Note: the PDK is modified. The flow below ran on IHP SG13G2 with a modified .lib file, in which the cells' delays, pin capacitances and power were randomly rescaled. The results are therefore not those of the original IHP SG13G2. The other PDK files (.lef, .gds, wire RC) are unchanged.

==> config.mk <==
export PLATFORM = ihp-sg13g2
export DESIGN_NAME = hdr_tonemap_flat
export DESIGN_NICKNAME = d
export VERILOG_FILES = /design/src/rtl/hdr_tonemap_if.sv /design/src/rtl/hdr_tonemap.sv /design/src/flat_wrapper.sv
export SDC_FILE = /design/constraint.sdc
export NUM_CORES = 1
export LEC_CHECK = 0
export BUFFER_PORTS_ARGS = -buffer_cell sg13g2_buf_2
export CORE_MARGIN = 25
export CORE_UTILIZATION = 45
export DETAILED_ROUTE_END_ITERATION = 10
export HOLD_SLACK_MARGIN = 0.05
export LIB_FILES = /design/modified/sg13g2_stdcell_typ_1p20V_25C.lib
export PLACE_DENSITY = 0.62
export SLEW_MARGIN = 20
export SYNTH_ARGS = -nofsm -noshare
export SYNTH_HDL_FRONTEND = slang
export SYNTH_SLANG_ARGS = --single-unit
==> constraint.sdc <==
create_clock -name clk -period 5.15 [get_ports clk]
set_clock_uncertainty 0.05 [all_clocks]
set_input_delay 0.515 -clock clk [delete_from_list [all_inputs] [get_ports clk]]
set_output_delay 0.515 -clock clk [all_outputs]
set_load 0.005 [all_outputs]
==> src/rtl/hdr_tonemap_if.sv <==
// Pixel stream between the HDR merge stage, the tone mapper and the display writer.
// The source side (master) drives frame pulses and log-irradiance pixels; the tone mapper (slave) returns RGB565.
interface hdr_tonemap_if;
    logic        frame_start;
    logic        frame_end;
    logic        le_valid;
    logic [7:0]  le_red;
    logic [7:0]  le_green;
    logic [7:0]  le_blue;
    logic [15:0] pixel_out;
    logic        pixel_valid;

    modport master (
        output frame_start, frame_end, le_valid, le_red, le_green, le_blue,
        input  pixel_out, pixel_valid
    );

    modport slave (
        input  frame_start, frame_end, le_valid, le_red, le_green, le_blue,
        output pixel_out, pixel_valid
    );
endinterface

==> src/rtl/hdr_tonemap.sv <==
// Log-irradiance to RGB565 tone mapper: per-frame min/max statistics feed a serial
// restoring divider whose stretch coefficient is committed at the next frame_start.
module hdr_tonemap #(
    parameter int SCALE_FP = 8
) (
    input  logic                  clk,
    input  logic                  rst_n,
    hdr_tonemap_if.slave          bus,
    output logic                  div_busy,
    output logic [7:0]            coeff_min,
    output logic [8+SCALE_FP-1:0] coeff_scale
);
    localparam int W  = 8 + SCALE_FP;
    localparam int PW = 8 + W;
    localparam int CW = $clog2(W + 1);
    localparam logic [W-1:0] DIVIDEND   = W'(255) << SCALE_FP;
    localparam logic [W-1:0] UNIT_SCALE = W'(1) << SCALE_FP;

    typedef enum logic {DIV_IDLE, DIV_RUN} div_state_t;

    div_state_t    state;
    logic [CW-1:0] cnt;
    logic [7:0]    rem;
    logic [W-1:0]  dq;
    logic [7:0]    div_range;
    logic [7:0]    div_min;
    logic          pend;
    logic [W-1:0]  pend_scale;
    logic [7:0]    pend_min;
    logic [7:0]    stat_min;
    logic [7:0]    stat_max;

    logic [7:0]    pix_min, pix_max, end_min, end_max;
    logic          launch;
    logic [8:0]    rem_sh;
    logic          rem_ge;
    logic [7:0]    rem_next;

    logic          v1;
    logic [7:0]    d_r, d_g, d_b;
    logic [W-1:0]  scale1;
    logic [PW-1:0] prod_r, prod_g, prod_b;
    logic [15:0]   pix565;

    function automatic logic [7:0] min8(input logic [7:0] a, input logic [7:0] b);
        return (a < b) ? a : b;
    endfunction

    function automatic logic [7:0] max8(input logic [7:0] a, input logic [7:0] b);
        return (a > b) ? a : b;
    endfunction

    function automatic logic [7:0] sub_floor(input logic [7:0] a, input logic [7:0] m);
        return (a < m) ? 8'd0 : 8'(a - m);
    endfunction

    function automatic logic [7:0] sat8(input logic [PW-1:0] p);
        return (p > PW'(255)) ? 8'hFF : p[7:0];
    endfunction

    function automatic logic [15:0] pack565(input logic [7:0] r, input logic [7:0] g,
                                            input logic [7:0] b);
        return {r[7:3], g[7:2], b[7:3]};
    endfunction

    // End-of-frame stats include a pixel arriving together with frame_end.
    always_comb begin
        pix_min = min8(min8(bus.le_red, bus.le_green), bus.le_blue);
        pix_max = max8(max8(bus.le_red, bus.le_green), bus.le_blue);
        end_min = bus.le_valid ? min8(stat_min, pix_min) : stat_min;
        end_max = bus.le_valid ? max8(stat_max, pix_max) : stat_max;
        launch  = bus.frame_end && (end_min <= end_max);
    end

    always_comb begin
        rem_sh   = {rem, dq[W-1]};
        rem_ge   = (rem_sh >= {1'b0, div_range});
        rem_next = rem_ge ? 8'(rem_sh - {1'b0, div_range}) : rem_sh[7:0];
    end

    always_ff @(posedge clk) begin
        if (!rst_n) begin
            state       <= DIV_IDLE;
            div_busy    <= 1'b0;
            cnt         <= '0;
            rem         <= '0;
            dq          <= '0;
            div_range   <= '0;
            div_min     <= '0;
            pend        <= 1'b0;
            pend_scale  <= '0;
            pend_min    <= '0;
            coeff_min   <= '0;
            coeff_scale <= UNIT_SCALE;
            stat_min    <= '1;
            stat_max    <= '0;
        end else begin
            if (bus.frame_start) begin
                stat_min <= bus.le_valid ? pix_min : 8'hFF;
                stat_max <= bus.le_valid ? pix_max : 8'h00;
            end else begin
                stat_min <= end_min;
                stat_max <= end_max;
            end

            if (bus.frame_start && pend) begin
                coeff_min   <= pend_min;
                coeff_scale <= pend_scale;
                pend        <= 1'b0;
            end

            // A new launch restarts any division in progress; completion sets
            // pend after a same-cycle commit cleared the previous one.
            if (launch) begin
                state     <= DIV_RUN;
                div_busy  <= 1'b1;
                cnt       <= CW'(W);
                rem       <= '0;
                dq        <= DIVIDEND;
                div_range <= (end_max == end_min) ? 8'd1 : 8'(end_max - end_min);
                div_min   <= end_min;
            end else begin
                case (state)
                    DIV_RUN: begin
                        if (cnt != '0) begin
                            rem <= rem_next;
                            dq  <= {dq[W-2:0], rem_ge};
                            cnt <= cnt - 1'b1;
                        end else begin
                            state      <= DIV_IDLE;
                            div_busy   <= 1'b0;
                            pend       <= 1'b1;
                            pend_scale <= dq;
                            pend_min   <= div_min;
                        end
                    end
                    default: begin
                        state    <= DIV_IDLE;
                        div_busy <= 1'b0;
                    end
                endcase
            end
        end
    end

    always_comb begin
        prod_r = PW'(d_r) * PW'(scale1);
        prod_g = PW'(d_g) * PW'(scale1);
        prod_b = PW'(d_b) * PW'(scale1);
        pix565 = pack565(sat8(prod_r >> SCALE_FP), sat8(prod_g >> SCALE_FP),
                         sat8(prod_b >> SCALE_FP));
    end

    // Stage 2 multiplies with the scale captured alongside the pixel in stage 1.
    always_ff @(posedge clk) begin
        if (!rst_n) begin
            v1              <= 1'b0;
            d_r             <= '0;
            d_g             <= '0;
            d_b             <= '0;
            scale1          <= UNIT_SCALE;
            bus.pixel_valid <= 1'b0;
            bus.pixel_out   <= '0;
        end else begin
            v1 <= bus.le_valid;
            if (bus.le_valid) begin
                d_r    <= sub_floor(bus.le_red, coeff_min);
                d_g    <= sub_floor(bus.le_green, coeff_min);
                d_b    <= sub_floor(bus.le_blue, coeff_min);
                scale1 <= coeff_scale;
            end
            bus.pixel_valid <= v1;
            if (v1) begin
                bus.pixel_out <= pix565;
            end
        end
    end
endmodule

==> src/flat_wrapper.sv <==
// flat-port wrapper written by rule: the top's interface ports become plain ports
module hdr_tonemap_flat 
#(
    parameter int SCALE_FP = 8
)
  (clk, rst_n, div_busy, coeff_min, coeff_scale, bus_frame_start, bus_frame_end, bus_le_valid, bus_le_red, bus_le_green, bus_le_blue, bus_pixel_out, bus_pixel_valid);
  hdr_tonemap_if bus_i ();
  input  logic clk;
  input  logic rst_n;
  output logic div_busy;
  output logic [7:0] coeff_min;
  output logic [8+SCALE_FP-1:0] coeff_scale;
  input wire logic [$bits(bus_i.frame_start)-1:0] bus_frame_start;
  input wire logic [$bits(bus_i.frame_end)-1:0] bus_frame_end;
  input wire logic [$bits(bus_i.le_valid)-1:0] bus_le_valid;
  input wire logic [$bits(bus_i.le_red)-1:0] bus_le_red;
  input wire logic [$bits(bus_i.le_green)-1:0] bus_le_green;
  input wire logic [$bits(bus_i.le_blue)-1:0] bus_le_blue;
  output wire logic [$bits(bus_i.pixel_out)-1:0] bus_pixel_out;
  output wire logic [$bits(bus_i.pixel_valid)-1:0] bus_pixel_valid;
  assign bus_i.frame_start = bus_frame_start;
  assign bus_i.frame_end = bus_frame_end;
  assign bus_i.le_valid = bus_le_valid;
  assign bus_i.le_red = bus_le_red;
  assign bus_i.le_green = bus_le_green;
  assign bus_i.le_blue = bus_le_blue;
  assign bus_pixel_out = bus_i.pixel_out;
  assign bus_pixel_valid = bus_i.pixel_valid;
  hdr_tonemap #(.SCALE_FP(SCALE_FP)) u_core (.clk(clk), .rst_n(rst_n), .bus(bus_i), .div_busy(div_busy), .coeff_min(coeff_min), .coeff_scale(coeff_scale));
endmodule
==> ihp-sg13g2_excerpts/config.mk <==
# Some lines of ihp-sg13g2/config.mk
# The design's config.mk overrides what is set with ?=.
export DONT_USE_CELLS += \
sg13g2_lgcp_1 \
sg13g2_sighold \
sg13g2_slgcp_1 \
sg13g2_dfrbp_2
export IO_PLACER_V ?= Metal2
export IO_PLACER_H ?= Metal3
export CORE_MARGIN ?= 17.5
export PLACE_DENSITY ?= 0.65
export MIN_ROUTING_LAYER    ?= Metal2
export MAX_ROUTING_LAYER    ?= Metal5
==> ihp-sg13g2_excerpts/tech.lef <==
# Some lines of ihp-sg13g2/lef/sg13g2_tech.lef
LAYER Metal1
  TYPE ROUTING ;
  DIRECTION HORIZONTAL ;
  PITCH 0.42 ;
  WIDTH 0.16 ;
END Metal1
LAYER Metal2
  TYPE ROUTING ;
  DIRECTION VERTICAL ;
  PITCH 0.48 ;
  WIDTH 0.20 ;
END Metal2
LAYER Metal3
  TYPE ROUTING ;
  DIRECTION HORIZONTAL ;
  PITCH 0.42 ;
  WIDTH 0.20 ;
END Metal3
LAYER Metal4
  TYPE ROUTING ;
  DIRECTION VERTICAL ;
  PITCH 0.48 ;
  WIDTH 0.20 ;
END Metal4
LAYER Metal5
  TYPE ROUTING ;
  DIRECTION HORIZONTAL ;
  PITCH 0.42 ;
  WIDTH 0.20 ;
END Metal5
# Some lines of ihp-sg13g2/lef/sg13g2_stdcell.lef
SITE CoreSite
  CLASS CORE ;
  SIZE 0.48 BY 3.78 ;
END CoreSite
==> ihp-sg13g2_excerpts/setRC.tcl <==
# Some lines of ihp-sg13g2/setRC.tcl
# Resistance in kohm and capacitance in pF, per um of wire. Final timing uses extracted values instead.
set_layer_rc -layer Metal2 -resistance 2.53519E-03 -capacitance 1.69121E-04
set_layer_rc -layer Metal3 -resistance 1.54329E-03 -capacitance 1.82832E-04
set_layer_rc -layer Metal4 -resistance 6.31424E-04 -capacitance 1.66454E-04
set_layer_rc -layer Metal5 -resistance 6.84051E-04 -capacitance 8.57431E-05
set_wire_rc -signal -resistance 2.07259E-03 -capacitance 1.73072E-04
set_wire_rc -clock -resistance 2.48603E-03 -capacitance 1.44812E-04
==> ihp-sg13g2_excerpts/modified/cells.lib <==
/* modified .lib (not the original values) */
/* Excerpt of the modified library that the flow read. Cells: for some kinds of gate, the type with
   the most total area after synthesis of the first run. Some cells of the worst setup path after
   layout of the first run are included. Some of that path's arcs have their delay table, with only
   the index points near the path's slews and loads. Where several tables fit an arc's edges, the
   slowest sets its delay; tables that set no delay on this path are left out. Further tables are
   examples, with their first few index points only. Other cells, attributes and tables are omitted.
   */
/* /design/modified/sg13g2_stdcell_typ_1p20V_25C.lib (modified) */
library (sg13g2_stdcell_typ_1p20V_25C) {
  delay_model : table_lookup;
  capacitive_load_unit (1,pf);
  leakage_power_unit : "1pW";
  time_unit : "1ns";
  voltage_unit : "1V";
  nom_voltage : 1.2;
  power_lut_template (POWER_7x7ds1) {
    variable_1 : input_transition_time;
    variable_2 : total_output_net_capacitance;
  }
  lu_table_template (TIMING_DELAY_7x7ds1) {
    variable_1 : input_net_transition;
    variable_2 : total_output_net_capacitance;
  }
  power_lut_template (passive_POWER_7x1ds1) {
    variable_1 : input_transition_time;
  }
  cell (sg13g2_a21oi_1) {
    area : 9.072;
    cell_leakage_power : 247.27;
    pin (Y) {
      direction : "output";
      function : "!((A1*A2)+B1)";
    }
    pin (A1) {
      direction : "input";
      capacitance : 0.00355643;
    }
    pin (A2) {
      direction : "input";
      capacitance : 0.0035984;
    }
    pin (B1) {
      direction : "input";
      capacitance : 0.00339638;
    }
  }
  cell (sg13g2_a221oi_1) {
    area : 14.5152;
    pin (Y) {
      direction : "output";
      function : "!((A1*A2)+(B1*B2)+C1)";
      timing () {
        related_pin : "A2";
        timing_sense : negative_unate;
        timing_type : combinational;
        when : "(A1 * B1 * !B2 * !C1)";
        cell_rise (TIMING_DELAY_7x7ds1) {
          index_1 ("0.0966, 0.174");
          index_2 ("0.001, 0.0234");
          values ( \
            "0.189088, 0.44425", \
            "0.215201, 0.473992" \
          );
        }
      }
    }
    pin (A1) {
      direction : "input";
      capacitance : 0.00350053;
    }
    pin (A2) {
      direction : "input";
      capacitance : 0.00354291;
    }
    pin (B1) {
      direction : "input";
      capacitance : 0.00345095;
    }
    pin (B2) {
      direction : "input";
      capacitance : 0.0035643;
    }
    pin (C1) {
      direction : "input";
      capacitance : 0.00336996;
    }
  }
  cell (sg13g2_and2_1) {
    area : 9.072;
    cell_leakage_power : 162.38;
    pin (X) {
      direction : "output";
      function : "(A*B)";
      timing () {
        related_pin : "A";
        timing_sense : positive_unate;
        timing_type : combinational;
        cell_rise (TIMING_DELAY_7x7ds1) {
          index_1 ("0.0186, 0.0966");
          index_2 ("0.001, 0.0234, 0.039");
          values ( \
            "0.0755791, 0.153993, 0.203815", \
            "0.112275, 0.191799, 0.241534" \
          );
        }
      }
    }
    pin (A) {
      direction : "input";
      capacitance : 0.00312735;
    }
    pin (B) {
      direction : "input";
      capacitance : 0.00311943;
    }
  }
  cell (sg13g2_buf_1) {
    area : 7.2576;
    cell_leakage_power : 261.451;
    pin (X) {
      direction : "output";
      function : "A";
    }
    pin (A) {
      direction : "input";
      capacitance : 0.00269343;
    }
  }
  cell (sg13g2_buf_8) {
    area : 23.5872;
    pin (X) {
      direction : "output";
      function : "A";
      timing () {
        related_pin : "A";
        timing_sense : positive_unate;
        timing_type : combinational;
        cell_fall (TIMING_DELAY_7x7ds1) {
          index_1 ("0.0186, 0.0966");
          index_2 ("0.001, 0.1872");
          values ( \
            "0.075649, 0.154301", \
            "0.120238, 0.200341" \
          );
        }
      }
    }
    pin (A) {
      direction : "input";
      capacitance : 0.0101933;
    }
  }
  cell (sg13g2_dfrbpq_1) {
    area : 48.9888;
    cell_leakage_power : 1046.56;
    pin (Q) {
      direction : "output";
      function : "IQ";
      timing () {
        related_pin : "CLK";
        timing_sense : non_unate;
        timing_type : rising_edge;
        cell_rise (TIMING_DELAY_7x7ds1) {
          index_1 ("0.0186, 0.0966");
          index_2 ("0.001, 0.0234");
          values ( \
            "0.193827, 0.274729", \
            "0.240415, 0.32203" \
          );
        }
      }
    }
    pin (CLK) {
      direction : "input";
      capacitance : 0.00274198;
      internal_power () {
        rise_power (passive_POWER_7x1ds1) {
          index_1 ("0.0186, 0.0966");
          values ( \
            "0.0132562, 0.0127926" \
          );
        }
      }
    }
    pin (D) {
      direction : "input";
      capacitance : 0.00140542;
    }
    pin (RESET_B) {
      direction : "input";
      capacitance : 0.00503579;
    }
    ff (IQ,IQN) {
      clear : "RESET_B'";
      clocked_on : "CLK";
      next_state : "D";
    }
  }
  cell (sg13g2_inv_1) {
    area : 5.4432;
    cell_leakage_power : 130.417;
    pin (Y) {
      direction : "output";
      function : "!(A)";
      timing () {
        related_pin : "A";
        timing_sense : negative_unate;
        timing_type : combinational;
        cell_rise (TIMING_DELAY_7x7ds1) {
          index_1 ("0.0186, 0.0966");
          index_2 ("0.001, 0.0234");
          values ( \
            "0.0228268, 0.0942356", \
            "0.0442151, 0.141391" \
          );
        }
      }
    }
    pin (A) {
      direction : "input";
      capacitance : 0.00275275;
    }
  }
  cell (sg13g2_mux2_1) {
    area : 18.144;
    cell_leakage_power : 305.46;
    pin (X) {
      direction : "output";
      function : "(!S*A0)+(S*A1)";
      timing () {
        related_pin : "S";
        timing_sense : negative_unate;
        timing_type : combinational;
        when : "(A0 * !A1)";
        cell_fall (TIMING_DELAY_7x7ds1) {
          index_1 ("0.0966, 0.174, 0.3294");
          index_2 ("0.001, 0.0234, 0.039");
          values ( \
            "0.20983, 0.290356, 0.33458", \
            "0.235785, 0.316167, 0.360572", \
            "0.273014, 0.353511, 0.397794" \
          );
        }
      }
    }
    pin (A0) {
      direction : "input";
      capacitance : 0.00233566;
    }
    pin (A1) {
      direction : "input";
      capacitance : 0.00242307;
    }
    pin (S) {
      direction : "input";
      capacitance : 0.00424226;
    }
  }
  cell (sg13g2_nand2_1) {
    area : 7.2576;
    cell_leakage_power : 192.552;
    pin (Y) {
      direction : "output";
      function : "!(A*B)";
      timing () {
        related_pin : "B";
        timing_sense : negative_unate;
        timing_type : combinational;
        cell_fall (TIMING_DELAY_7x7ds1) {
          index_1 ("0.0966, 0.174");
          index_2 ("0.001, 0.0234");
          values ( \
            "0.0513372, 0.141952", \
            "0.0636152, 0.168869" \
          );
        }
      }
      internal_power () {
        related_pin : "B";
        rise_power (POWER_7x7ds1) {
          index_1 ("0.0186, 0.0966, 0.174");
          index_2 ("0.001, 0.0234");
          values ( \
            "0.00214833, 0.00231082", \
            "0.00198032, 0.00216089", \
            "0.00210844, 0.00209298" \
          );
        }
      }
    }
    pin (A) {
      direction : "input";
      capacitance : 0.00369399;
    }
    pin (B) {
      direction : "input";
      capacitance : 0.00381199;
    }
  }
  cell (sg13g2_nor2_1) {
    area : 7.2576;
    cell_leakage_power : 112.776;
    pin (Y) {
      direction : "output";
      function : "!(A+B)";
    }
    pin (A) {
      direction : "input";
      capacitance : 0.00343597;
    }
    pin (B) {
      direction : "input";
      capacitance : 0.00329854;
    }
  }
  cell (sg13g2_nor2_2) {
    area : 10.8864;
    pin (Y) {
      direction : "output";
      function : "!(A+B)";
      timing () {
        related_pin : "B";
        timing_sense : negative_unate;
        timing_type : combinational;
        cell_rise (TIMING_DELAY_7x7ds1) {
          index_1 ("0.0186, 0.0966");
          index_2 ("0.001, 0.0234");
          values ( \
            "0.0360306, 0.115208", \
            "0.0598385, 0.154561" \
          );
        }
      }
    }
    pin (A) {
      direction : "input";
      capacitance : 0.00655775;
    }
    pin (B) {
      direction : "input";
      capacitance : 0.00633288;
    }
  }
  cell (sg13g2_o21ai_1) {
    area : 9.072;
    cell_leakage_power : 193.759;
    pin (Y) {
      direction : "output";
      function : "!((A1+A2)*B1)";
      timing () {
        related_pin : "A1";
        timing_sense : negative_unate;
        timing_type : combinational;
        cell_rise (TIMING_DELAY_7x7ds1) {
          index_1 ("0.0186, 0.0966, 0.174");
          index_2 ("0.001, 0.0234");
          values ( \
            "0.062831, 0.210209", \
            "0.0896274, 0.24067", \
            "0.107051, 0.266739" \
          );
        }
      }
    }
    pin (A1) {
      direction : "input";
      capacitance : 0.00367499;
    }
    pin (A2) {
      direction : "input";
      capacitance : 0.00364125;
    }
    pin (B1) {
      direction : "input";
      capacitance : 0.0034985;
    }
  }
  cell (sg13g2_or2_1) {
    area : 9.072;
    cell_leakage_power : 172.343;
    pin (X) {
      direction : "output";
      function : "(A+B)";
    }
    pin (A) {
      direction : "input";
      capacitance : 0.0025675;
    }
    pin (B) {
      direction : "input";
      capacitance : 0.002389;
    }
  }
  cell (sg13g2_or4_1) {
    area : 14.5152;
    pin (X) {
      direction : "output";
      function : "(A+B+C+D)";
      timing () {
        related_pin : "B";
        timing_sense : positive_unate;
        timing_type : combinational;
        cell_rise (TIMING_DELAY_7x7ds1) {
          index_1 ("0.174, 0.3294, 0.6408");
          index_2 ("0.001, 0.0234, 0.039");
          values ( \
            "0.140554, 0.21246, 0.257611", \
            "0.183019, 0.257618, 0.302374", \
            "0.243318, 0.32483, 0.369563" \
          );
        }
      }
    }
    pin (A) {
      direction : "input";
      capacitance : 0.00269136;
    }
    pin (B) {
      direction : "input";
      capacitance : 0.00259704;
    }
    pin (C) {
      direction : "input";
      capacitance : 0.00256297;
    }
    pin (D) {
      direction : "input";
      capacitance : 0.00247758;
    }
  }
  cell (sg13g2_tiehi) {
    area : 7.2576;
    cell_leakage_power : 94.0671;
    pin (L_HI) {
      direction : "output";
      function : "1";
    }
  }
  cell (sg13g2_xnor2_1) {
    area : 14.5152;
    cell_leakage_power : 346.685;
    pin (Y) {
      direction : "output";
      function : "!(A^B)";
      timing () {
        related_pin : "A";
        timing_sense : non_unate;
        timing_type : combinational;
        cell_rise (TIMING_DELAY_7x7ds1) {
          index_1 ("0.0186, 0.0966, 0.174, 0.3294");
          index_2 ("0.001, 0.0234, 0.039");
          values ( \
            "0.0549401, 0.188279, 0.27911", \
            "0.0827572, 0.220769, 0.311968", \
            "0.100038, 0.248831, 0.340817", \
            "0.123099, 0.298467, 0.396362" \
          );
        }
      }
      internal_power () {
        related_pin : "B";
        rise_power (POWER_7x7ds1) {
          index_1 ("0.0186, 0.0966");
          index_2 ("0.001, 0.0234, 0.039");
          values ( \
            "0.00779557, 0.00776317, 0.00758631", \
            "0.00746512, 0.00761962, 0.00758207" \
          );
        }
      }
    }
    pin (A) {
      direction : "input";
      capacitance : 0.00601532;
    }
    pin (B) {
      direction : "input";
      capacitance : 0.00544449;
    }
  }
}
The following results are with the modified .lib, not the original.
======== Word-level counts from Yosys, hierarchy flattened ========
Cells that the tools add are included.
word-level totals
  input bits .............................. 29
  flip-flop bits (word level) ............. 170
  logic and storage cells ................. 96
cells by class
  muxes and demuxes ....................... 36
  reduce and logical (&&, ||, !) cells .... 9
  $add $sub $neg .......................... 6
  equal/unequal tests ..................... 2
  bitwise operators ....................... 3
  $lt $le $gt $ge ......................... 14
  $mul .................................... 3
operator list
  cell                   number
  $mux W8                20
  $mul A8 B16 Y24        3
  $gt A16 B8 Y1 const B  3
  $lt A8 B8 Y1           6
  $mux W16               3
  $sub A8 B8 Y8          5
  $gt A8 B8 Y1           3
  $mux W5                3
  $mux W1                10
  $ge A9 B8 Y1           1
  $eq A8 B8 Y1           1
  $le A8 B8 Y1           1
  $reduce_bool A5 Y1     1
  $sub A5 B1 Y5 const B  1
  $reduce_and A2 Y1      2
  $reduce_bool A2 Y1     2
  $ne A3 B3 Y1 const B   1
  $not A1 Y1             3
  $reduce_and A3 Y1      1
  $logic_and A1 B1 Y1    2
  $reduce_or A2 Y1       1

======== Logic depth before layout (Yosys ltp) ========
Gate-level depths: netlist of the first run.
  depth after elaboration ................. 11
  gate-level depth with buffers ........... 32
  depth with buffers taken out ............ 20

======== Least setup slack after synthesis of the first run ========
No wires, ideal clock.
  kind .................................... input-to-reg
  from .................................... in bus_le_green[4]
  to ...................................... reg u_core.pend_min[0]
  setup slack ............................. 0.376 ns
  stages on the path ...................... 29
  required time ........................... 4.944 ns
  library setup time ...................... 0.156 ns
  arrival time ............................ 4.568 ns
  path through ............................ buf_8 -> nor2b_2 -> a21oi_1 -> a21oi_2 -> a21oi_2 -> buf_8 -> nor2_2 -> mux2_1 -> a221oi_1 -> a21o_2 -> buf_8 -> mux2_2 -> a221oi_1 -> nor4_2 -> o21ai_1 -> buf_4 -> mux2_1 -> buf_8 -> nand2b_1 -> and3_1 -> a221oi_1 -> o21ai_1 -> buf_4 -> a21o_1 -> buf_8 -> and2_2 -> buf_8 -> buf_16 -> o21ai_1
on the way
  longest elaborated chain between the ends .. 11
ends and longest elaborated chain
  what                                          line                                  text
  start: declaration                            flat_wrapper.sv:17                    input wire logic [$bits(bus_i.le_green)-1:0] bus_le_green;
  $lt A8 B8 Y1 or $gt A8 B8 Y1 (tied branches)  hdr_tonemap.sv:46, hdr_tonemap.sv:50
  $mux W8, on equally long branches             hdr_tonemap.sv:46, hdr_tonemap.sv:50
  $lt A8 B8 Y1 or $gt A8 B8 Y1 (tied branches)  hdr_tonemap.sv:46, hdr_tonemap.sv:50
  $mux W8, on equally long branches             hdr_tonemap.sv:46, hdr_tonemap.sv:50
  $lt A8 B8 Y1 or $gt A8 B8 Y1 (tied branches)  hdr_tonemap.sv:46, hdr_tonemap.sv:50
  $mux W8, on equally long branches             hdr_tonemap.sv:46, hdr_tonemap.sv:50
  $mux W8, on equally long branches             hdr_tonemap.sv:70, hdr_tonemap.sv:71
  $le A8 B8 Y1 (*)                              hdr_tonemap.sv:72                     launch = bus.frame_end && (end_min <= end_max);
  $logic_and A1 B1 Y1 (*)                       hdr_tonemap.sv:72
  $not A1 Y1 (no line) (*)                      n/a
  $reduce_and A3 Y1 (no line) (*)               n/a
  end signal: assignment                        hdr_tonemap.sv:134                    pend_min <= div_min;
  end: declaration                              hdr_tonemap.sv:29                     logic [7:0] pend_min;
Mark *: on every way between the ends. The rest lies on a longest branch, timed or not.
A chain may end at the register's enable or synchronous reset.

======== Final worst setup path of the first run ========
  from .................................... reg u_core.scale1[2]
  to ...................................... reg, netlist name u_core.bus.pixel_out[15]
on the way
  longest elaborated chain between the ends .. 3
ends and longest elaborated chain
  what                      line                text
  start: declaration        hdr_tonemap.sv:41   logic [W-1:0] scale1;
  start signal: assignment  hdr_tonemap.sv:170  scale1 <= coeff_scale;
  $mul A8 B16 Y24 (*)       hdr_tonemap.sv:147  prod_r = PW'(d_r) * PW'(scale1);
  $gt A16 B8 Y1             hdr_tonemap.sv:58   return (p > PW'(255)) ? 8'hFF : p[7:0];
  $mux W8 (*)               hdr_tonemap.sv:58
Marks and branches as above.

======== The excerpt's cells in the synthesized netlist of the first run ========
cells by type
  library cell      number  area of all instances (µm²)
  dfrbpq_1          170     8328.1
  xnor2_1           388     5631.9
  nand2_1           651     4724.7
  o21ai_1           352     3193.3
  a21oi_1           237     2150.1
  nor2_1            254     1843.4
  buf_1             192     1393.5
  buf_8             38      896.3
  and2_1            94      852.8
  mux2_1            45      816.5
  or2_1             88      798.3
  a221oi_1          40      580.6
  inv_1             93      506.2
  or4_1             4       58.1
  nor2_2            4       43.5
  tiehi             1       7.3
  other types (29)  837     9777.2
  all cells         3488    41601.8

======== Slew, load and delay along the final worst setup path of the first run ========
With extracted wires. A load is pins plus wire; the timer also models wire resistance, so a delay can differ from the table's value at that load.
start of the path
  kind .................................... reg-to-reg
  clock arrival at the launching flip-flop .. 0.3818 ns
arcs
  library cell      arc       transitions   input wire delay (ns)  input transition (ns)  load (pF)  arc delay (ns)  output arrival (ns)
  dfrbpq_1          CLK -> Q  rise -> rise  0.0000                 0.0254                 0.0110     0.2341          0.6159
  buf_2             A -> X    rise -> rise  0.0001                 0.0669                 0.0429     0.1722          0.7882
  nand2_1           B -> Y    rise -> fall  0.0009                 0.1157                 0.0069     0.0791          0.8681
  xnor2_1           A -> Y    fall -> rise  0.0001                 0.0668                 0.0240     0.2115          1.0797
  xnor2_1           A -> Y    rise -> rise  0.0002                 0.2217                 0.0201     0.2408          1.3206
  xnor2_1           A -> Y    rise -> rise  0.0004                 0.2075                 0.0262     0.2758          1.5968
  mux2_1            S -> X    rise -> fall  0.0002                 0.2485                 0.0082     0.2793          1.8764
  a22oi_1           B2 -> Y   fall -> rise  0.0001                 0.0595                 0.0144     0.1840          2.0604
  or4_1             B -> X    rise -> rise  0.0001                 0.2093                 0.0054     0.1645          2.2250
  nand4_1           D -> Y    rise -> fall  0.0000                 0.0414                 0.0139     0.1663          2.3913
  a221oi_1          A2 -> Y   fall -> rise  0.0002                 0.1701                 0.0102     0.3198          2.7113
  a22oi_1           A1 -> Y   rise -> fall  0.0002                 0.2442                 0.0074     0.1890          2.9004
  [... 2 more ...]  n/a       n/a           n/a                    n/a                    n/a        n/a             n/a
  nor4_2            A -> Y    rise -> fall  0.0001                 0.2408                 0.0132     0.1405          3.4799
  buf_8             A -> X    fall -> fall  0.0001                 0.0931                 0.0322     0.1314          3.6115
  buf_1             A -> X    fall -> fall  0.0008                 0.0350                 0.0271     0.1478          3.7601
  nand2_2           A -> Y    fall -> rise  0.0002                 0.1077                 0.0195     0.0671          3.8274
  a21oi_2           A2 -> Y   rise -> fall  0.0002                 0.0561                 0.0070     0.0858          3.9134
  nor2_2            B -> Y    fall -> rise  0.0000                 0.0825                 0.0166     0.1194          4.0328
  a221oi_1          A2 -> Y   rise -> fall  0.0002                 0.1062                 0.0210     0.2354          4.2684
  buf_1             A -> X    fall -> fall  0.0001                 0.2251                 0.0079     0.1592          4.4278
  a21o_1            B1 -> X   fall -> fall  0.0000                 0.0474                 0.0055     0.1462          4.5740
  a221oi_1          B1 -> Y   fall -> rise  0.0001                 0.0433                 0.0045     0.1722          4.7463
  buf_2             A -> X    rise -> rise  0.0000                 0.1585                 0.0417     0.2121          4.9585
  a21oi_2           A2 -> Y   rise -> fall  0.0005                 0.1147                 0.0018     0.0950          5.0540
end of the path
  arrival time ............................ 5.0540 ns
  required time ........................... 5.3420 ns
  setup slack ............................. 0.2879 ns

The following results are with the modified .lib, not the original.
==> results of run 1 <==
## power by group through the flow
| stage | sequential (uW) | clock [uW] | combinational [uW] |
|---|---|---|---|
| 2_1_floorplan | 2290 | 0 | 700 |
| 3_3_place_gp | 2320 | 0 | 769 |
| 3_5_place_dp | 2320 | 0 | 771 |
| 4_1_cts | 2300 | 1980 | 778 |
| 5_1_grt | 2310 | 2040 | 867 |
| 6_report | 2300 | 1960 | 790 |
## metal layers
metal | routed length [um] | global-route usage, %
Metal5 | 34 | 0
Metal4 | 2130 | 0.0167
Metal3 | 37100 | 13.9
Metal2 | 44100 | 20.4
## cells in the mapped netlist (6+ instances only)
master,n
nand2b_1,90
a221oi_1,40
dfrbpq_1,170
xor2_1,142
and4_1,6
a22oi_1,63
buf_2,47
o21ai_1,352
nand4_1,64
nand3b_1,13
nand3_1,113
nor2b_1,76
nor4_1,12
a21oi_2,14
nor2_1,254
and2_1,94
xnor2_1,388
mux2_1,45
a21oi_1,237
inv_1,93
a21o_1,53
buf_8,38
nor3_1,38
buf_16,9
and3_1,17
or2_1,88
or3_1,12
nand2_2,6
buf_1,192
buf_4,36
nand2_1,651
## sequential cells by signal (all words and copies together) (netlist names), 8 cells and up
register / count
u_core.coeff_min: 8
u_core.stat_max: 8
u_core.scale1: 16
u_core.d_r: 8
u_core.rem: 8
u_core.div_min: 8
u_core.coeff_scale: 16
u_core.pend_scale: 16
u_core.d_b: 8
u_core.bus.pixel_out: 16
u_core.div_range: 8
u_core.pend_min: 8
u_core.dq: 16
u_core.stat_min: 8
u_core.d_g: 8
## cell type report
| class | instances | area (um2) | share of cell area, % |
|---|---|---|---|
| Sequential cell | 170 | 8340 | 18.8 |
| Inverter | 93 | 506 | 1.14 |
| Clock inverter | 10 | 54.4 | 0.122 |
| Timing Repair Buffer | 370 | 2960 | 6.66 |
| Clock buffer | 49 | 2220 | 5.00 |
| Tie cell | 170 | 1230 | 2.78 |
| Multi-Input combinational cell | 2902 | 29100 | 65.6 |
## through the flow
step                std cells  setup slack (ns)
floorplan                3657             0.376
global placement         3690            0.0237
detailed placement       3690            -0.106
CTS                      3749            0.0252
global route             3764           -0.0540
finish                   3764             0.288
## timing repair
item,CTS,global route
endpoints found under the hold margin,0,0
resized for setup,0,24
endpoints found under the setup margin,0,46
setup buffers,0,15
## kinds of logic after synthesis
kind of cell | Yosys count
AO/OA/AOI/OAI | 760
XOR/XNOR | 530
buffers and inverters | 415
flip-flops | 170
multiplexers | 49
other | 1
AND/OR/NAND/NOR | 1563
## critical path, stage by stage, from the launching register on
cell,delay [ns]
dfrbpq_1,0.23
buf_2,0.17
nand2_1,0.08
xnor2_1,0.21
xnor2_1,0.24
xnor2_1,0.28
mux2_1,0.28
a22oi_1,0.18
or4_1,0.16
nand4_1,0.17
a221oi_1,0.32
a22oi_1,0.19
buf_2,0.18
nor4_1,0.26
nor4_2,0.14
buf_8,0.13
buf_1,0.15
nand2_2,0.07
a21oi_2,0.09
nor2_2,0.12
a221oi_1,0.24
buf_1,0.16
a21o_1,0.15
a221oi_1,0.17
buf_2,0.21
a21oi_2,0.10
## worst max path at each step
| stage | cells after the start | slack, ns | end | from |
|---|---|---|---|---|
| 6_report | 25 | 0.29 | u_core.bus.pixel_out[15] | u_core.scale1[2] |
| 5_1_grt | 26 | -0.05 | u_core.bus.pixel_out[11] | u_core.scale1[6] |
| 4_1_cts | 24 | 0.03 | u_core.bus.pixel_out[15] | u_core.scale1[3] |
| 3_5_place_dp | 23 | -0.11 | u_core.dq[10] | bus_le_red[3] |
| 3_3_place_gp | 23 | 0.02 | u_core.dq[12] | bus_le_red[3] |
| 2_1_floorplan | 29 | 0.38 | u_core.pend_min[0] | bus_le_green[4] |
==> flow_summary.yaml, run 1 <==
cells_and_area:
  final_layout_size_suffix_gt1_share_pct: 5.74
  final_cell_mix: "nand2_1 (651), xnor2_1 (388), o21ai_1 (352)"
  final_cell_area_um2: 44500
  num_antenna_cells: 0
  finalCoreUtilization_pct: 48.5
  fill_cells: 5769
  nets: 3785
  area_delta_synth_final_pct: 6.85
  final_common_cell: "nand2_1"
route:
  dr.first_iter.drc_count: 1051
  firstDrtPassIters: 5
  wl_um: 83400
  route.detailed.drc: 0
  route.detailed.wl_per_inst_um: 22.2
  final_antenna_net_count: 0
  vias: 22300
  via_per_inst: 5.92
pwr:
  seqPwrFrac_pct: 45.6
  ir_worst_vdd_uv: 3760
  p_leak_uw: 5.25
  p_sw_uw: 1120
  p_total_uw: 5050
  swShare_pct: 22.1
  powerDensity_nw_per_um2: 114
  pwr-share-clk_pct: 38.8
  p_comb_share_pct: 15.6
  p_int_uw: 3930
logic_synthesis:
  syn-cell-area_um2: 41600
  postSynthAreaPerCell_um2: 11.9
  synth.mux.area_fraction_pct: 2.15
  seq_area_frac_synth_pct: 20.0
  yosys-top-cells-area: "dfrbpq_1 (20%), xnor2_1 (14%), nand2_1 (11%)"
  synth_area_leader_cell: "dfrbpq_1"
  synthXorXnorAreaFrac_pct: 18.5
  ys_seq_elements: 170
  synth_compound_area_share_pct: 18.0
  yosysUniqueCellTypes: 45
  synthSimpleGateAreaFrac_pct: 31.3
  synth_cells: 3488
  yosys_warnings: 1
  synth_comb_area_leader: "simple AND/OR/NAND/NOR gates"
  synth_ff_type: "dfrbpq_1"
  synth_top_area_share_pct: 20.0
run:
  maxCapViolations: 0
cts:
  clock_path_buffers: 3
  root_buffer: "buf_16"
  cts.sinks: 170
  cts.htree.levels: 5
  numCtsBuffers: 49
  insertion_delay_ns: 0.41
  hold_buffers: 0
  cts_tree: "done"
  clk_pin_slew_ns: 0.03
die:
  rows: 80
  start_util_pct: 45.4
  die_h_um: 354
  core_um2: 91700
  ios: 71
  die_area_um2: 125000
  n_tap_cell: 0
  die_width_um: 354
timing:
  relSlewSlack_pct: 83.0
  finalSetupViolCount: 0
  hold_ws_ns: 0.285
  setup_tns_ns: 0
  fmax_mhz: 206
  tightest_slew_ns: 0.427
  period_minus_slack_ns: 4.86
  finalHoldViolations: 0
  slew_violations: 0
  period_share_pct: 94.4
  drv_fanout: 1
critical_path:
  worst-path-max-fanout: 8
  rr_worst_depth: 25
  setup.worst_path.class: "flop to flop"
  worstSetupEndpointType: "flop"
  start_kind: "flop"
  r2r_slack_ns: 0.29
  rr_startpoint: "u_core.scale1[2]"
  r2r_end: "u_core.bus.pixel_out[15]"
  required_ns: 5.34
  arrival_ns: 5.05
place:
  place_congestion: 0.489
  io_buffers: 70
  dp_hpwl_um: 68400
  place_area_um2: 42000
global_route:
  grt_pass1_vias: 21500
  antenna_found_initial: 0
  grt_max_degree: 17
  gr-total-overflow: 0
  grt_pass1_wl_um: 132000
  grt.total_usage_pct: 8.43
min_path:
  hold_end: "u_core.d_b[4]"
  whs_path_depth: 2
  hold_class: "flop to flop"
  hold_path_startpoint: "u_core.d_b[4]"
outcome:
  status: "finished, violations left"
  failed_checks: "fanout limit"
No activity file was read; power rests on OpenSTA's default activity.
==> run 2: changes to the inputs <==
--- a/config.mk
+++ b/config.mk
@@ -7,11 +7,11 @@
 export LEC_CHECK = 0
 export BUFFER_PORTS_ARGS = -buffer_cell sg13g2_buf_2
 export CORE_MARGIN = 25
-export CORE_UTILIZATION = 45
+export CORE_UTILIZATION = 55
 export DETAILED_ROUTE_END_ITERATION = 10
 export HOLD_SLACK_MARGIN = 0.05
 export LIB_FILES = /design/modified/sg13g2_stdcell_typ_1p20V_25C.lib
-export PLACE_DENSITY = 0.62
+export PLACE_DENSITY = 0.74
 export SLEW_MARGIN = 20
 export SYNTH_ARGS = -nofsm -noshare
 export SYNTH_HDL_FRONTEND = slang
The following results are with the modified .lib, not the original.
==> flow_summary.yaml, run 2 (synthesis gave the netlist of run 1 again) <==
critical_path:
  critPathBufInv: 6
  path_common_cell: "a221oi_1"
  cp.depth: 26
  critPathTopFamily: "compound AO/OA/AOI/OAI gates"
  r2r_end: "u_core.bus.pixel_out[15]"
  start_kind: "flop"
  crit_start: "u_core.scale1[2]"
  cp_slowest_stage_delay_ns: 0.30
  r2r_slack_ns: 0.30
  required_ns: 5.46
  worst-path-max-fanout: 8
  worstSetupEndpointType: "flop"
  crit_end: "u_core.bus.pixel_out[15]"
  setup.worst_path.class: "flop to flop"
  worst_path_max_delay_cell: "dfrbpq_1"
  rr_startpoint: "u_core.scale1[2]"
  arrival_ns: 5.17
  rr_worst_depth: 26
timing:
  period_minus_slack_ns: 4.85
  relSlewSlack_pct: 79.5
  period_share_pct: 94.2
  slew_violations: 0
  finalSetupViolCount: 0
  drv_fanout: 1
  tightest_slew_ns: 0.513
  fmax_mhz: 206
  hold_ws_ns: 0.187
  finalWorstSetupSlack_ns: 0.297
  finalHoldViolations: 0
die:
  n_tap_cell: 0
  rows: 72
  core_um2: 74700
  die_h_um: 325
  ios: 71
  die_area_um2: 106000
  die_width_um: 325
  start_util_pct: 55.7
place:
  dp_hpwl_um: 66800
  place_area_um2: 41900
  place_congestion: 0.494
  dp_slack_ns: -0.138
  io_buffers: 70
global_route:
  grt_pass1_wl_um: 132000
  antenna_found_initial: 0
  grt_max_degree: 17
  gr-total-overflow: 0
  grt_pass1_vias: 21700
  grt.total_usage_pct: 9.89
outcome:
  failed_checks: "fanout limit"
  status: "finished, violations left"
cts:
  insertion_delay_ns: 0.51
  numCtsBuffers: 49
  hold_buffers: 0
  cts.sinks: 170
  cts_tree: "done"
  cts.htree.levels: 5
  root_buffer: "buf_8"
  clk_pin_slew_ns: 0.04
  clock_path_buffers: 3
route:
  vias: 22800
  wl_um: 82500
  final_antenna_net_count: 0
  route.detailed.drc: 0
  firstDrtPassIters: 6
  route.detailed.wl_per_inst_um: 21.9
  dr.first_iter.drc_count: 1322
  via_per_inst: 6.06
pwr:
  ir_worst_vdd_uv: 3350
  powerDensity_nw_per_um2: 103
  p_leak_uw: 3.58
cells_and_area:
  final_cell_mix: "nand2_1 (651), xnor2_1 (388), o21ai_1 (352)"
  num_antenna_cells: 0
  final_cell_area_um2: 43700
  fill_cells: 4381
  nets: 3786
  final_common_cell: "nand2_1"
  area_delta_synth_final_pct: 5.12
  final_layout_size_suffix_gt1_share_pct: 5.34
min_path:
  hold_path_startpoint: "rst_n"
  hold_class: "input port to flop"
  whs_path_depth: 2
run:
  maxCapViolations: 0
run 2: routing by layer:
layer / share of wire (%) / routed length, um / GRT usage, %
Metal5: 0.019 / 16 / 0
Metal3: 43 / 35200 / 15.5
Metal4: 5.0 / 4090 / 0.270
Metal2: 52 / 43200 / 24.7
run 2: where the power goes:
group,switching (uW),internal [uW],total [uW]
Sequential,49.5,2250,2300
Combinational,487,289,777
Clock,489,934,1430
Total,1030,3470,4500
run 2: worst register-to-register path: stages (launching register included):
cell,delay [ns]
dfrbpq_1,0.30
buf_4,0.20
nand2_1,0.07
xnor2_1,0.20
xnor2_1,0.23
xnor2_1,0.27
mux2_1,0.28
a22oi_1,0.20
or4_1,0.17
nand4_1,0.19
a221oi_1,0.27
a221oi_1,0.16
buf_2,0.17
nor4_1,0.22
nor4_2,0.13
buf_8,0.13
buf_1,0.12
nand3_1,0.05
nand4_1,0.11
o21ai_1,0.12
a221oi_1,0.21
buf_1,0.15
o21ai_1,0.09
nand4_1,0.12
a221oi_1,0.20
buf_2,0.21
a21oi_2,0.10
run 2: area by class of cell:
type / count / area [um2] / share of cell area (%)
clock inverter: 10 / 54.4 / 0.124
inverter: 93 / 506 / 1.16
tie: 170 / 1230 / 2.82
sequential: 170 / 8340 / 19.1
multi-input combinational: 2902 / 29100 / 66.7
clock buffer: 49 / 1500 / 3.44
timing repair buffer: 371 / 2950 / 6.75
run 2: repair_timing:
item | 4_1_cts | 5_1_grt
setup buffers | 0 | 20
endpoints found under the setup margin | 0 | 25
resized for setup | 0 | 11
endpoints found under the hold margin | 0 | 0
run 2: worst min-delay path by stage:
stage	to	slack [ns]
after floorplan	u_core.pend_min[2]	0.26
after global placement	u_core.pend_min[6]	0.28
after detailed placement	u_core.pend_min[6]	0.28
after CTS	u_core.stat_min[3]	0.14
after global routing	u_core.stat_min[1]	0.16
final	u_core.stat_min[3]	0.19
run 2: stage by stage:
step | instances | total power, uW | util, % | setup TNS, ns
after detailed placement | 3686 | 3080 | 56.1 | -4.69
after floorplan | 3657 | 2990 | - | 0
after global placement | 3686 | 3080 | 56.1 | 0
final | 3765 | 4500 | 58.5 | 0
after global routing | 3765 | 4660 | 58.5 | -0.245
after CTS | 3745 | 4500 | 58.2 | 0
==> run 3: changes to the inputs <==
--- a/config.mk
+++ b/config.mk
@@ -12,7 +12,7 @@
 export HOLD_SLACK_MARGIN = 0.05
 export LIB_FILES = /design/modified/sg13g2_stdcell_typ_1p20V_25C.lib
 export PLACE_DENSITY = 0.74
-export SLEW_MARGIN = 20
+export REMOVE_ABC_BUFFERS = 1
 export SYNTH_ARGS = -nofsm -noshare
 export SYNTH_HDL_FRONTEND = slang
 export SYNTH_SLANG_ARGS = --single-unit
The following results are with the modified .lib, not the original.
==> flow_summary.yaml, run 3 (synthesis gave the netlist of run 1 again) <==
timing:
  rsz0062_at_grt: "no"
  drv_fanout: 1
  finalSetupViolCount: 0
  finalHoldViolations: 0
  period_minus_slack_ns: 4.87
  relSlewSlack_pct: 78.8
  period_share_pct: 94.6
  slew_violations: 0
  hold_ws_ns: 0.244
  tightest_slew_ns: 0.532
  fmax_mhz: 205
critical_path:
  required_ns: 5.45
  cp.depth: 24
  critPathTopFamily: "compound AO/OA/AOI/OAI gates"
  critPathBufInv: 4
  worst-path-max-fanout: 8
  setup.worst_path.class: "input port to flop"
  cp_slowest_stage_delay_ns: 0.38
  start_kind: "input port"
  worst_path_max_delay_cell: "mux2_1"
  r2r_slack_ns: 0.36
  worstPathCellList: "buf_2 -> xor2_1 -> nor3_2 -> nand3_1 -> a21o_1 -> a221oi_1 -> nor4_1 -> or4_1 -> a22oi_1 -> buf_1 -> mux2_1 -> a22oi_1 -> a221oi_1 -> o21ai_1 -> mux2_1 -> nor3_2 -> or3_1 -> a221oi_1 -> o21ai_1 -> a21o_1 -> buf_1 -> buf_1 -> mux2_1 -> nor2_1"
  arrival_ns: 5.17
  rr_worst_depth: 23
  worstSetupEndpointType: "flop"
place:
  place_congestion: 0.518
  io_buffers: 70
  dpl.cell_count: 3681
  dp_hpwl_um: 67600
  place_area_um2: 41900
die:
  die_area_um2: 106000
  n_tap_cell: 0
  start_util_pct: 55.7
  die_h_um: 325
  die_width_um: 325
  ios: 71
  core_um2: 74700
  rows: 72
pwr:
  pwr-share-clk_pct: 31.7
  p_leak_uw: 3.60
  p_total_uw: 4500
  p_comb_share_pct: 17.1
  powerDensity_nw_per_um2: 103
  p_int_uw: 3470
  seqPwrFrac_pct: 51.2
  ir_worst_vdd_uv: 5010
  p_sw_uw: 1020
  swShare_pct: 22.8
cts:
  clk_pin_slew_ns: 0.03
  numCtsBuffers: 49
  clock_path_buffers: 3
  cts.sinks: 170
  hold_buffers: 0
  cts.htree.levels: 5
  cts_tree: "done"
  root_buffer: "buf_8"
  insertion_delay_ns: 0.52
route:
  wl_um: 83300
  firstDrtPassIters: 5
  route.detailed.drc: 0
  via_per_inst: 6.08
  vias: 22800
  route.detailed.wl_per_inst_um: 22.2
  dr.first_iter.drc_count: 1204
  final_antenna_net_count: 0
outcome:
  failed_checks: "fanout limit"
  status: "finished, violations left"
cells_and_area:
  final-instance-count-excl-fill: 3750
  num_antenna_cells: 0
  final_cell_area_um2: 43600
  area_delta_synth_final_pct: 4.77
  final_layout_size_suffix_gt1_share_pct: 5.55
  finalCoreUtilization_pct: 58.3
  final_common_cell: "nand2_1"
  nets: 3771
  final_cell_mix: "nand2_1 (651), xnor2_1 (388), o21ai_1 (352)"
global_route:
  grt_pass1_wl_um: 134000
  antenna_found_initial: 0
  gr-total-overflow: 0
  grt.total_usage_pct: 10.1
  grt_pass1_vias: 21800
  grt_max_degree: 17
min_path:
  hold_class: "input port to flop"
  whs_path_depth: 3
run:
  maxCapViolations: 0
==> run 3: metal layers <==
metal | GRT usage (%) | up-vias | wire, um
Metal1 | - | 12000 | -
Metal2 | 25.5 | 10100 | 44100
Metal3 | 15.7 | 681 | 35300
Metal4 | 0.0952 | 2 | 3920
Metal5 | 0 | - | 8
==> run 3: power groups by stage <==
stage / registers (uW) / logic (uW) / clock network, uW
global route: 2310 / 848 / 1500
detailed placement: 2320 / 757 / 0
global placement: 2320 / 751 / 0
finish: 2300 / 771 / 1420
floorplan: 2330 / 517 / 0
CTS: 2300 / 762 / 1440
==> run 3: final timing paths <==
check,to,startpoint
worst max-delay path,u_core.div_range[2],bus_le_green[3]
worst min-delay path,u_core.scale1[8],bus_le_valid
worst max register to register,u_core.bus.pixel_out[15],u_core.d_r[4]
worst min register to register,u_core.pend_min[2],u_core.div_min[2]
==> run 3: layout make-up <==
cell class / instances / area [um2]
fillers: 4369 / 31100
multi-input cells: 2902 / 29100
flip-flops and latches: 170 / 8330
repair buffers: 356 / 2820
clock buffers: 49 / 1500
tie cells: 170 / 1230
inverters: 93 / 506
clock inverters: 10 / 54.4
==> run 3: stage by stage <==
stage               setup slack, ns  TNS (ns)
CTS                           0.111         0
global route                 0.0276         0
finish                        0.276         0
floorplan                    -0.697    -42.47
detailed placement           -0.117     -3.56
global placement           -0.00781   -0.0441
==> run 3: worst min-delay path, stage by stage <==
cell and delay, ns:
buf_2 0.13, nand2_1 0.05, nand3_1 0.06
==> run 3: repair_timing <==
item / in CTS / in global routing
endpoints found under the setup margin: 0 / 15
resized for setup: 0 / 12
setup buffers: 0 / 10
